--- src/rtl/req_arbiter_16.sv ---
// req_arbiter_16: round-robin arbiter that gives one shared resource to one of 16 requesters.
//
// A grant is held while its owner keeps requesting. HOLD_MAX bounds how long it is held
// (0 = unlimited). The owner's next search starts one past the last granted index.
// All outputs are registered and strictly one-hot.
//
// Ports:
//   i_clk        clock; all state changes on the rising edge
//   i_rst_n      asynchronous active-low reset
//   i_enable     arbitration enable; low withdraws every grant on the next edge
//   i_req[15:0]  request vector, bit i = requester i
//   o_gnt[15:0]  one-hot grant, zero when nothing is granted
//   o_gnt_idx    encoded index of the o_gnt bit, zero when nothing is granted
//   o_gnt_valid  high exactly when o_gnt is non-zero
module req_arbiter_16 #(
  parameter int unsigned HOLD_MAX = 16
) (
  input  logic        i_clk,
  input  logic        i_rst_n,
  input  logic        i_enable,
  input  logic [15:0] i_req,
  output logic [15:0] o_gnt,
  output logic [3:0]  o_gnt_idx,
  output logic        o_gnt_valid
);

  typedef enum logic [0:0] {StIdle, StGrant} state_e;

  // hold_cnt value on the last cycle a grant may be held
  localparam logic [7:0] HoldLast = 8'(HOLD_MAX - 1);
  localparam bit         HoldLimited = (HOLD_MAX != 0);

  state_e      r_state;
  logic [3:0]  r_ptr;
  logic [7:0]  r_hold_cnt;
  logic [15:0] r_gnt;
  logic [3:0]  r_gnt_idx;  // doubles as the owner index while in StGrant
  logic        r_gnt_valid;

  logic        w_release;
  logic        w_timeout;
  logic        w_arb;
  logic [15:0] w_mask;
  logic [15:0] w_masked_req;
  logic [3:0]  w_cand;
  logic        w_found;
  logic [3:0]  w_win;
  logic        w_have_winner;
  logic [3:0]  w_next_idx;

  always_comb begin
    w_release = (r_state == StGrant) && !i_req[r_gnt_idx];
    w_timeout = (r_state == StGrant) && HoldLimited && (r_hold_cnt == HoldLast);
    w_arb     = (r_state == StIdle) || w_release || w_timeout;

    // A timed-out owner stands aside so others get a turn; on a coincident
    // release its request is already low, so no masking is needed.
    w_mask = 16'hFFFF;
    if (w_timeout && !w_release) begin
      w_mask[r_gnt_idx] = 1'b0;
    end
    w_masked_req = i_req & w_mask;

    // Rotating priority search from r_ptr+1; the 4-bit add wraps 15 -> 0, and
    // the last candidate checked is r_ptr itself.
    w_found = 1'b0;
    w_win   = 4'd0;
    w_cand  = 4'd0;
    for (int i = 0; i < 16; i++) begin
      w_cand = r_ptr + 4'(i + 1);
      if (!w_found && w_masked_req[w_cand]) begin
        w_found = 1'b1;
        w_win   = w_cand;
      end
    end

    // Timed-out owner with no competitor keeps the resource (its req is high).
    w_have_winner = w_found || (w_timeout && !w_release);
    w_next_idx    = w_found ? w_win : r_gnt_idx;
  end

  always_ff @(posedge i_clk or negedge i_rst_n) begin
    if (!i_rst_n) begin
      r_state     <= StIdle;
      r_ptr       <= 4'd15;
      r_hold_cnt  <= 8'd0;
      r_gnt       <= 16'h0000;
      r_gnt_idx   <= 4'd0;
      r_gnt_valid <= 1'b0;
    end else if (!i_enable) begin
      // ptr is deliberately retained so fairness survives an enable gap.
      r_state     <= StIdle;
      r_hold_cnt  <= 8'd0;
      r_gnt       <= 16'h0000;
      r_gnt_idx   <= 4'd0;
      r_gnt_valid <= 1'b0;
    end else if (w_arb) begin
      r_hold_cnt <= 8'd0;
      if (w_have_winner) begin
        r_state     <= StGrant;
        r_ptr       <= w_next_idx;
        r_gnt       <= 16'h0001 << w_next_idx;
        r_gnt_idx   <= w_next_idx;
        r_gnt_valid <= 1'b1;
      end else begin
        r_state     <= StIdle;
        r_gnt       <= 16'h0000;
        r_gnt_idx   <= 4'd0;
        r_gnt_valid <= 1'b0;
      end
    end else begin
      r_hold_cnt <= r_hold_cnt + 8'd1;
    end
  end

  assign o_gnt       = r_gnt;
  assign o_gnt_idx   = r_gnt_idx;
  assign o_gnt_valid = r_gnt_valid;

endmodule

--- config.mk ---
export PLATFORM = ihp-sg13g2
export DESIGN_NAME = req_arbiter_16
export DESIGN_NICKNAME = d
export VERILOG_FILES = /design/src/rtl/req_arbiter_16.sv
export SDC_FILE = /design/constraint.sdc
export NUM_CORES = 1
export LEC_CHECK = 0
export ABC_AREA = 1
export CAP_MARGIN = 10
export CORE_ASPECT_RATIO = 0.6
export CORE_MARGIN = 18
export CORE_UTILIZATION = 25
export DETAILED_ROUTE_END_ITERATION = 8
export DONT_BUFFER_PORTS = 1
export HOLD_SLACK_MARGIN = 0.08
export MAX_ROUTING_LAYER = Metal4
export PLACE_DENSITY = 0.39
export SLEW_MARGIN = 20
export SYNTH_ARGS = -nofsm -noshare
export SYNTH_HDL_FRONTEND = slang
export SYNTH_SLANG_ARGS = --single-unit
--- constraint.sdc ---
create_clock -name i_clk -period 3.2 [get_ports i_clk]
set_input_delay 0.64 -clock i_clk [delete_from_list [all_inputs] [get_ports i_clk]]
set_output_delay 0.64 -clock i_clk [all_outputs]
set_load 0.03 [all_outputs]
==> impl_summary.log, run 1 <==
INFO  metric result_of_the_run = finished with violations
INFO  metric violations = negative setup slack
INFO  metric cts_sinks = 33
INFO  metric global_route.overflow_total = 0
INFO  metric antenna_cells = 0
INFO  metric ys_warn_count = 1
INFO  metric final_net_count = approximately 760
INFO  metric crit_type = input port to flip-flop
INFO  metric post_synth_main_area_contributors = sg13g2_dfrbpq_1 (26%), sg13g2_nand3_1 (20%), sg13g2_nand2_1 (17%), sg13g2_nor2_1 (7.5%), sg13g2_inv_1 (4.8%)
INFO  metric drv_fanout = 0
INFO  metric cp_common_cell = sg13g2_nand3_1
INFO  metric synth_area_leader_cell = sg13g2_dfrbpq_1
INFO  metric ys.flop_type = sg13g2_dfrbpq_1
INFO  metric std_cell_core_area = 24700 sq um
INFO  metric layout_setup_ws = -83.3 ps
INFO  metric viasPerCell = 5.77
INFO  metric timing_hold_violations_final = 0
INFO  metric drv_cap = 0
INFO  metric synth.distinct_cells = 33
INFO  metric number_of_placement_rows = 32
INFO  metric dieHeight = ~160 um
INFO  metric seq_area_frac_synth = 25.7%
INFO  metric setup_violations = 22
INFO  metric dr.pass1.iters = 4
INFO  metric fillers = 1744
INFO  metric route.top_layer_used = Metal4
INFO  metric worst_path_largest_cell_delay = 210 ps
INFO  metric timing.critical_path.arrival = 3340 ps
INFO  metric skew = 3.21 ps
INFO  metric final_antenna_net_count = 0
INFO  metric worst_skew_pair.late_latency = 170 ps
INFO  metric final.min_clock_period = around 3300 ps
INFO  metric final_worst_path_cycle_share = 103%
INFO  metric routed_wl = 18700 um
INFO  metric dr_total_vias = 4277
INFO  metric tapcell.inserted = 0
INFO  metric critPathTopFamily = simple AND/OR/NAND/NOR gates
INFO  metric portBuffers = 0
INFO  metric route.detailed.wl_per_inst = 25.3 um
INFO  metric worst-slew-pin-transition = 257 ps
INFO  metric cts.path.max_buffers = 2
INFO  metric ctsHtreeMaxLevel = 3
INFO  metric fraction_of_final_layout_cells_sized_beyond_drive_strength_1 = 15.4%
INFO  metric wl_metal3 = between 10000 and 15000 um
INFO  metric timing.fmax = roughly 300 MHz
INFO  metric worstSetupEndpointType = flip-flop
INFO  metric hold_path_class = flip-flop to flip-flop
INFO  metric cts_root_buffer = sg13g2_buf_8
INFO  metric worst-endpoint-required = approximately 3300 ps
INFO  metric relSlewSlack = 89.8%
INFO  metric drt_iter0_drc = approximately 210
INFO  metric setup.worst_path.start_class = input port
INFO  metric critical_path.slowest_cell = sg13g2_nand4_1
INFO  metric cts_tree = done
INFO  metric fin_hold_ws = between 200 and 300 ps
INFO  metric pin_count_of_the_biggest_net_entering_global_routing = 34
INFO  metric initial_core_util = 25.4%
INFO  metric path_buf_inv = 5
INFO  metric post-place-cells = 680
INFO  metric areaGrowthSynthToFinish = 23.7%
INFO  metric gpl.final_weighted_congestion = approximately 0.63
INFO  metric cts_buffers = 9
INFO  metric overall_die_width = around 240 um
INFO  metric final_max_tran_viols = 0
INFO  metric avgSynthCellArea = 10.9 sq um
INFO  metric number_of_hold_buffers_added_after_cts = 0
INFO  metric crit_fanout = 8
INFO  metric synth_top_cell_area_share = 25.7%
INFO  metric unrepaired_setup_endpoints_after_global_routing = yes
INFO  metric detailroute.wirelength.metal4 = around 590 um
INFO  metric synth.ff_latch_count = 33
INFO  metric postSynthNetCount = around 600
INFO  metric grt_first_pass_wirelength = around 28000 um
INFO  metric design.portCount = 40
INFO  metric clk_pin_slew_worst_paths = 30 ps
INFO  metric drcViolationCount = 0
INFO  metric drt-metal2-wl = around 8000 um
INFO  metric synth_area = about 6300 sq um
INFO  metric netlist_instances = 577
INFO  metric finish.cell_count_without_fillers = between 700 and 800
INFO  metric floorplan.die_area = 38300 sq um
INFO  metric grt_usage = about 9%
INFO  metric first_global_vias = between 4000 and 5000
INFO  metric antenna_found_initial = 0
INFO  metric hpwl = 15300 um
INFO  metric most-common-layout-cells = sg13g2_buf_1 (142), sg13g2_nand3_1 (139), sg13g2_nand2_1 (132)
INFO  metric most_frequent_standard_cell_in_the_layout_excluding_fill_and_tap_cells = sg13g2_buf_1
[area by class of cell]
| cell class | count | area [sq um] | share of cell area, % |
|---|---|---|---|
| clock inverter | 7 | 38.1 | 0.490 |
| sequential | 33 | 1620 | 20.8 |
| multi-input combinational | 460 | 4120 | 53.0 |
| inverter | 63 | 385 | 4.95 |
| timing repair buffer | 169 | 1400 | 18.1 |
| clock buffer | 9 | 212 | 2.73 |
[logic make-up (layout without fill, tap and decap cells)]
kind of cell    Yosys count  in the layout  synth area share (%)
flops                    33             33                  25.7
xor+xnor                  8              8                  1.85
simple gates            424            424                  56.7
compound gates           28             28                  4.58
buf+inv                  84            248                  11.2
[per-stage QoR]
step	cell area (sq um)	utilization (%)	TNS (ps)	setup slack (ps)
finish	7780	31.4	-1090	-83.3
global route	7780	31.4	-7390	-347
CTS	7460	30.2	0	0.173
detailed placement	6940	28.0	-4800	-295
global placement	6940	28.0	-3980	-258
floorplan	6290	-	0	277
[state kept, by name (all words and copies together) (netlist names)]
signal	flops
o_gnt	16
r_hold_cnt	8
o_gnt_idx	4
r_ptr	4
o_gnt_valid	1
[Yosys cell counts, drive strengths merged (3+ instances only)]
cell	number
inv	63
nor3	12
nand3b	5
nor2	73
o21ai	7
a21o	5
buf	20
xnor2	7
nand2	160
dfrbpq	33
nand3	139
a22oi	3
nor2b	13
and2	3
a21oi	12
nand2b	8
nand4	8
[metal layers]
layer | vias to the layer above | global-route usage (%)
Metal1 | 2218 | -
Metal2 | 1956 | 12.0
Metal3 | 103 | 13.3
Metal4 | 0 | 0.194
Metal5 | - | -
[worst reg2reg max path, delay by kind of cell (launching register included)]
family	cells	stage delay, ps
buffers and inverters	6	670
flip-flops	1	220
AND/OR/NAND/NOR	25	2230
[final timing paths]
path                                           from                 endpoint  slack [ps]  cells after the start
max                                       i_req[15]     o_gnt[6]$_DFFE_PN0P_         -80                     30
min                         r_hold_cnt[0]$_DFF_PN0_  r_hold_cnt[0]$_DFF_PN0_         280                      1
max reg2reg                o_gnt_idx[1]$_DFFE_PN0P_     o_gnt[6]$_DFFE_PN0P_         -20                     31
max in group asynchronous                   i_rst_n  r_hold_cnt[5]$_DFF_PN0_        2600                      0
min in group asynchronous                   i_rst_n     o_gnt[8]$_DFFE_PN0P_         560                      0
min reg2reg                 r_hold_cnt[0]$_DFF_PN0_  r_hold_cnt[0]$_DFF_PN0_         280                      1
[repair_timing]
| item | 4_1_cts | 5_1_grt |
|---|---|---|
| setup endpoints to repair | 15 | 25 |
| hold endpoints to repair | 0 | 0 |
| cloned | 0 | 0 |
| resized for setup | 10 | 47 |
| setup buffers | 33 | 25 |
| pin swaps | 8 | 50 |
Power of run 1 is not shown: default switching activity piles up to over one toggle a cycle in this logic, so the estimate is an artifact.
==> inputs of run 2 (changes only) <==
==> constraint.sdc (replaced) <==
create_clock -name i_clk -period 3.2 [get_ports i_clk]
set_input_delay 0.48 -clock i_clk [delete_from_list [all_inputs] [get_ports i_clk]]
set_output_delay 0.48 -clock i_clk [all_outputs]
set_load 0.03 [all_outputs]
==> run 2 against run 1 <==
Against the previous run:
- the flow still finishes with violations (negative setup slack)
- register-to-register slack got worse by 40 ps
- clock-buffer cell count did not move
- die area did not move
- critical path type is now flip-flop to flip-flop
- highest routed layer unchanged
==> impl_summary.log, run 2 (same netlist as run 1, synthesis figures left out) <==
INFO  metric floorplan.die_area = 38300 sq um
INFO  metric fraction_of_final_layout_cells_sized_beyond_drive_strength_1 = approximately 16%
INFO  metric largest_reg_flops = 16
INFO  metric overall_die_width = 241 um
INFO  metric violations = negative setup slack
INFO  metric worst-endpoint-required = 3250 ps
INFO  metric skew = approximately 3.5 ps
INFO  metric worst-slew-pin-transition = 263 ps
INFO  metric result_of_the_run = finished with violations
INFO  metric final_max_tran_viols = 0
INFO  metric crit_fanout = 8
INFO  metric dieHeight = 159 um
INFO  metric worst_path_largest_cell_delay = between 200 and 250 ps
INFO  metric design.portCount = 40
INFO  metric drcViolationCount = 0
INFO  metric crit_type = flip-flop to flip-flop
INFO  metric ctsHtreeMaxLevel = 3
INFO  metric number_of_hold_buffers_added_after_cts = 0
INFO  metric final_net_count = 715
INFO  metric portBuffers = 0
INFO  metric most_frequent_standard_cell_in_the_layout_excluding_fill_and_tap_cells = sg13g2_nand3_1
INFO  metric worst_skew_pair.late_latency = 170 ps
INFO  metric hpwl = roughly 15000 um
INFO  metric timing.fmax = 306 MHz
INFO  metric std_cell_core_area = 24700 sq um
INFO  metric unrepaired_setup_endpoints_after_global_routing = yes
INFO  metric final_worst_path_cycle_share = 102%
INFO  metric clk_pin_slew_worst_paths = 30 ps
INFO  metric tapcell.inserted = 0
INFO  metric timing_hold_violations_final = 0
INFO  metric cts.path.max_buffers = 2
INFO  metric worstSetupEndpointType = flip-flop
INFO  metric critical_path.slowest_cell = sg13g2_dfrbpq_2
INFO  metric number_of_placement_rows = 32
INFO  metric final_area = ~7500 sq um
INFO  metric route.detailed.wl_per_inst = 26.2 um
INFO  metric first_global_vias = 4243
INFO  metric grt_usage = under 10%
INFO  metric viasPerCell = slightly below 6
INFO  metric cts_tree = done
INFO  metric cts_sinks = 33
INFO  metric cts_buffers = 9
INFO  metric antenna_cells = 0
INFO  metric global_route.overflow_total = 0
INFO  metric timing.critical_path.arrival = 3320 ps
INFO  metric drt_iter0_drc = 192
INFO  metric final.min_clock_period = 3260 ps
INFO  metric grt_first_pass_wirelength = 27900 um
INFO  metric areaGrowthSynthToFinish = 19.1%
INFO  metric dr_total_vias = 4065
INFO  metric final_antenna_net_count = 0
INFO  metric drv_fanout = 0
INFO  metric hold_path_class = flip-flop to flip-flop
INFO  metric setup.worst_path.start_class = flip-flop
INFO  metric setup_violations = 18
INFO  metric detailed_place.area = 6740 sq um
INFO  metric initial_core_util = 25.4%
INFO  metric gpl.final_weighted_congestion = 0.624
INFO  metric antenna_found_initial = 0
INFO  metric layout_setup_ws = -63.5 ps
INFO  metric drv_cap = 0
INFO  metric cts_root_buffer = sg13g2_buf_8
INFO  metric most-common-layout-cells = sg13g2_nand3_1 (139), sg13g2_nand2_1 (136), sg13g2_buf_1 (99)
INFO  metric cp_common_cell = sg13g2_nand3_1
INFO  metric relSlewSlack = 89.5%
INFO  metric routed_wl = 18300 um
INFO  metric pin_count_of_the_biggest_net_entering_global_routing = 34
INFO  metric dr.pass1.iters = 4
run 2: cell types whose count changed in the layout (fill, tap and decap cells not counted), sizes merged:
cell  before  now
buf      178  138
run 2: worst paths after layout:
path / from / endpoint / slack (ps) / cells after the start
max: o_gnt_idx[0]$_DFFE_PN0P_ / o_gnt[15]$_DFFE_PN0P_ / -60 / 33
min: r_hold_cnt[0]$_DFF_PN0_ / r_hold_cnt[0]$_DFF_PN0_ / 280 / 1
max reg2reg: o_gnt_idx[0]$_DFFE_PN0P_ / o_gnt[15]$_DFFE_PN0P_ / -60 / 33
min reg2reg: r_hold_cnt[0]$_DFF_PN0_ / r_hold_cnt[0]$_DFF_PN0_ / 280 / 1
max in group asynchronous: i_rst_n / r_hold_cnt[4]$_DFF_PN0_ / 2760 / 0
min in group asynchronous: i_rst_n / o_gnt[12]$_DFFE_PN0P_ / 410 / 0
run 2: area by class of cell:
cell class	instances	area, sq um
flip-flops and latches	33	1620
clock inverters	7	38.1
repair buffers	129	1140
multi-input cells	460	4110
clock buffers	9	212
fillers	1820	17200
inverters	63	381
run 2: through the flow:
stage	instances	util, %	setup TNS [ps]	hold slack [ps]	worst slack (ps)
finish	701	30.3	-662	284	-63.5
floorplan	577	-	0	258	437
detailed placement	651	27.2	-1790	280	-176
global route	701	30.3	-5960	295	-322
CTS	673	28.5	0	289	3.18
global placement	651	27.2	-2400	277	-199
run 2: timing repair:
item / in CTS / in global routing
setup endpoints to repair: 18 / 24
gates resized for setup: 2 / 54
setup buffers: 6 / 29
pin swaps: 6 / 48
run 2: worst max-delay path, delay by kind of cell, from the launching register on:
kind,cells,cell delay (ps)
AND/OR/NAND/NOR,22,1980
buffers and inverters,9,740
flip-flops,1,240
AO/OA/AOI/OAI,2,140
run 2: per-layer routing:
layer / global-route usage, % / routed length, um
Metal5: - / 0
Metal4: 0 / 160
Metal3: 13.3 / 10400
Metal2: 11.7 / 7790
Power of run 2 is left out for the same reason.
==> inputs of run 3 (changes only) <==
--- a/config.mk
+++ b/config.mk
@@ -13,7 +13,6 @@
 export DETAILED_ROUTE_END_ITERATION = 8
 export DONT_BUFFER_PORTS = 1
 export HOLD_SLACK_MARGIN = 0.08
-export MAX_ROUTING_LAYER = Metal4
 export PLACE_DENSITY = 0.39
 export SLEW_MARGIN = 20
 export SYNTH_ARGS = -nofsm -noshare
==> run 3 against run 2 <==
Against the previous run:
- the flow still finishes with violations (negative setup slack)
- worst setup slack better by 8.1 ps
- sequential share of layout area about the same
- critical endpoint unchanged
- critical path depth unchanged
- final cell count down 0.14%
- wire length about the same
- die area unchanged
- core utilization down 0.059 points
- critical path type unchanged
- first-iteration DRC count down 2.6%
- flip-flop and latch count unchanged
- highest routed layer unchanged
- fmax up 0.25%
- hold slack better by 1.4 ps
==> impl_summary.log, run 3 (same netlist as run 1, synthesis figures left out) <==
INFO  metric result_of_the_run = finished with violations
INFO  metric violations = negative setup slack
INFO  metric antenna_cells = 0
INFO  metric worst_path_largest_cell_delay = 240 ps
INFO  metric grt_first_pass_wirelength = 27800 um
INFO  metric dr_total_vias = 4088
INFO  metric finish.cell_count_without_fillers = 700
INFO  metric timing.fmax = roughly 310 MHz
INFO  metric final_worst_path_cycle_share = 102%
INFO  metric drcViolationCount = 0
INFO  metric final_antenna_net_count = 0
INFO  metric metal3_usage = 13.3%
INFO  metric critical_path.slowest_cell = sg13g2_dfrbpq_2
INFO  metric antenna_found_initial = 0
INFO  metric number_of_placement_rows = 32
INFO  metric cp_common_cell = sg13g2_nand3_1
INFO  metric detailroute.wirelength.metal4 = 88 um
INFO  metric timing_hold_violations_final = 0
INFO  metric dr.pass1.iters = 4
INFO  metric largest_reg_flops = 16
INFO  metric worst-endpoint-required = 3250 ps
INFO  metric overall_die_width = 241 um
INFO  metric cts_sinks = 33
INFO  metric gpl.final_weighted_congestion = 0.503
INFO  metric relSlewSlack = 89.6%
INFO  metric grt_usage = 6.31%
INFO  metric clk_pin_slew_worst_paths = ~30 ps
INFO  metric place_ws = -176 ps
INFO  metric timing.hold.worst_path_depth = 1
INFO  metric dieHeight = 159 um
INFO  metric drv_fanout = 0
INFO  metric crit_fanout = 8
INFO  metric metal4_use_gr = 0%
INFO  metric crit_type = flip-flop to flip-flop
INFO  metric portBuffers = 0
INFO  metric fin_hold_ws = 285 ps
INFO  metric timing.critical_path.arrival = 3310 ps
INFO  metric viasPerCell = 5.84
INFO  metric hpwl = 15300 um
INFO  metric cts_tree = done
INFO  metric most_frequent_standard_cell_in_the_layout_excluding_fill_and_tap_cells = sg13g2_nand3_1
INFO  metric grt.busiest_layer = Metal3
INFO  metric setup_violations = 17
INFO  metric routed_wl = 18400 um
INFO  metric global_route.overflow_total = 0
INFO  metric fraction_of_final_layout_cells_sized_beyond_drive_strength_1 = 15.3%
INFO  metric ctsHtreeMaxLevel = 3
INFO  metric worst-slew-pin-transition = 261 ps
INFO  metric unrepaired_setup_endpoints_after_global_routing = yes
INFO  metric tapcell.inserted = 0
INFO  metric drv_cap = 0
INFO  metric cts.path.max_buffers = 2
INFO  metric number_of_hold_buffers_added_after_cts = 0
INFO  metric route.detailed.wl_per_inst = ~26 um
INFO  metric r2r.worst_path.cells = 33
INFO  metric final.min_clock_period = 3260 ps
INFO  metric worstSetupEndpointType = flip-flop
INFO  metric cts_buffers = 9
INFO  metric std_cell_core_area = 24700 sq um
INFO  metric areaGrowthSynthToFinish = 18.9%
INFO  metric skew = 3.67 ps
INFO  metric wl_metal3 = around 10000 um
INFO  metric drt_iter0_drc = between 150 and 200
INFO  metric final_net_count = 714
INFO  metric floorplan.die_area = 38300 sq um
INFO  metric design.portCount = 40
INFO  metric initial_core_util = 25.4%
INFO  metric pin_count_of_the_biggest_net_entering_global_routing = 34
INFO  metric final_max_tran_viols = 0
INFO  metric cts_root_buffer = sg13g2_buf_8
INFO  metric worst_skew_pair.late_latency = between 150 and 200 ps
INFO  metric final.setup.tns = -567 ps
INFO  metric groute.layer.metal2.usage = approximately an eighth
INFO  metric setup.worst_path.start_class = flip-flop
INFO  metric hold_path_class = flip-flop to flip-flop
INFO  metric first_global_vias = 4204
INFO  metric drt-metal2-wl = 7790 um
INFO  metric layout_setup_ws = -55.4 ps
INFO  metric most-common-layout-cells = sg13g2_nand3_1 (139), sg13g2_nand2_1 (138), sg13g2_buf_1 (98)
INFO  metric post-place-cells = ~650
## run 3: changes by cell type in the layout (fill, tap and decap cells not counted)
cell            change
sg13g2_buf_1        -1
sg13g2_nand2_1      +2
sg13g2_nand2_2      -2
## run 3: cell type report
cell class | count | area, sq um
Sequential cell | 33 | 1620
Clock buffer | 9 | 212
Inverter | 63 | 381
Multi-Input combinational cell | 460 | 4100
Timing Repair Buffer | 128 | 1130
Fill cell | 1817 | 17300
Clock inverter | 7 | 38.1
## run 3: worst max-delay path, delay by kind of cell, from the launching register on
family,cells,cell delay [ps]
and+or+nand+nor,22,1980
DFF,1,240
buffers and inverters,9,740
AOI/OAI and AO/OA,2,150
## run 3: final timing paths
check	from	endpoint	slack, ps
max in group asynchronous	i_rst_n	r_hold_cnt[4]$_DFF_PN0_	2760
setup / recovery	o_gnt_idx[0]$_DFFE_PN0P_	o_gnt[15]$_DFFE_PN0P_	-60
setup reg to reg	o_gnt_idx[0]$_DFFE_PN0P_	o_gnt[15]$_DFFE_PN0P_	-60
min in group asynchronous	i_rst_n	o_gnt[12]$_DFFE_PN0P_	410
hold reg to reg	r_hold_cnt[0]$_DFF_PN0_	r_hold_cnt[0]$_DFF_PN0_	280
hold / removal	r_hold_cnt[0]$_DFF_PN0_	r_hold_cnt[0]$_DFF_PN0_	280
## run 3: repair_timing
item | CTS | global route
gates resized for setup | 2 | 52
setup endpoints to repair | 18 | 24
endpoints found under the hold margin | 0 | 0
setup buffers | 6 | 28
pin swaps | 6 | 46
## run 3: metrics by stage
step	area, sq um	util (%)
finish	7480	30.2
global route	7480	30.2
CTS	7050	28.5
detailed placement	6740	27.2
global placement	6740	27.2
floorplan	6290	-
## run 3: metal layers
metal | part of all wire, % | vias up
Metal5 | 0 | -
Metal4 | 0.48 | 0
Metal3 | 57 | 35
Metal2 | 42 | 1912
Metal1 | - | 2141
Power of run 3 is left out for the same reason.
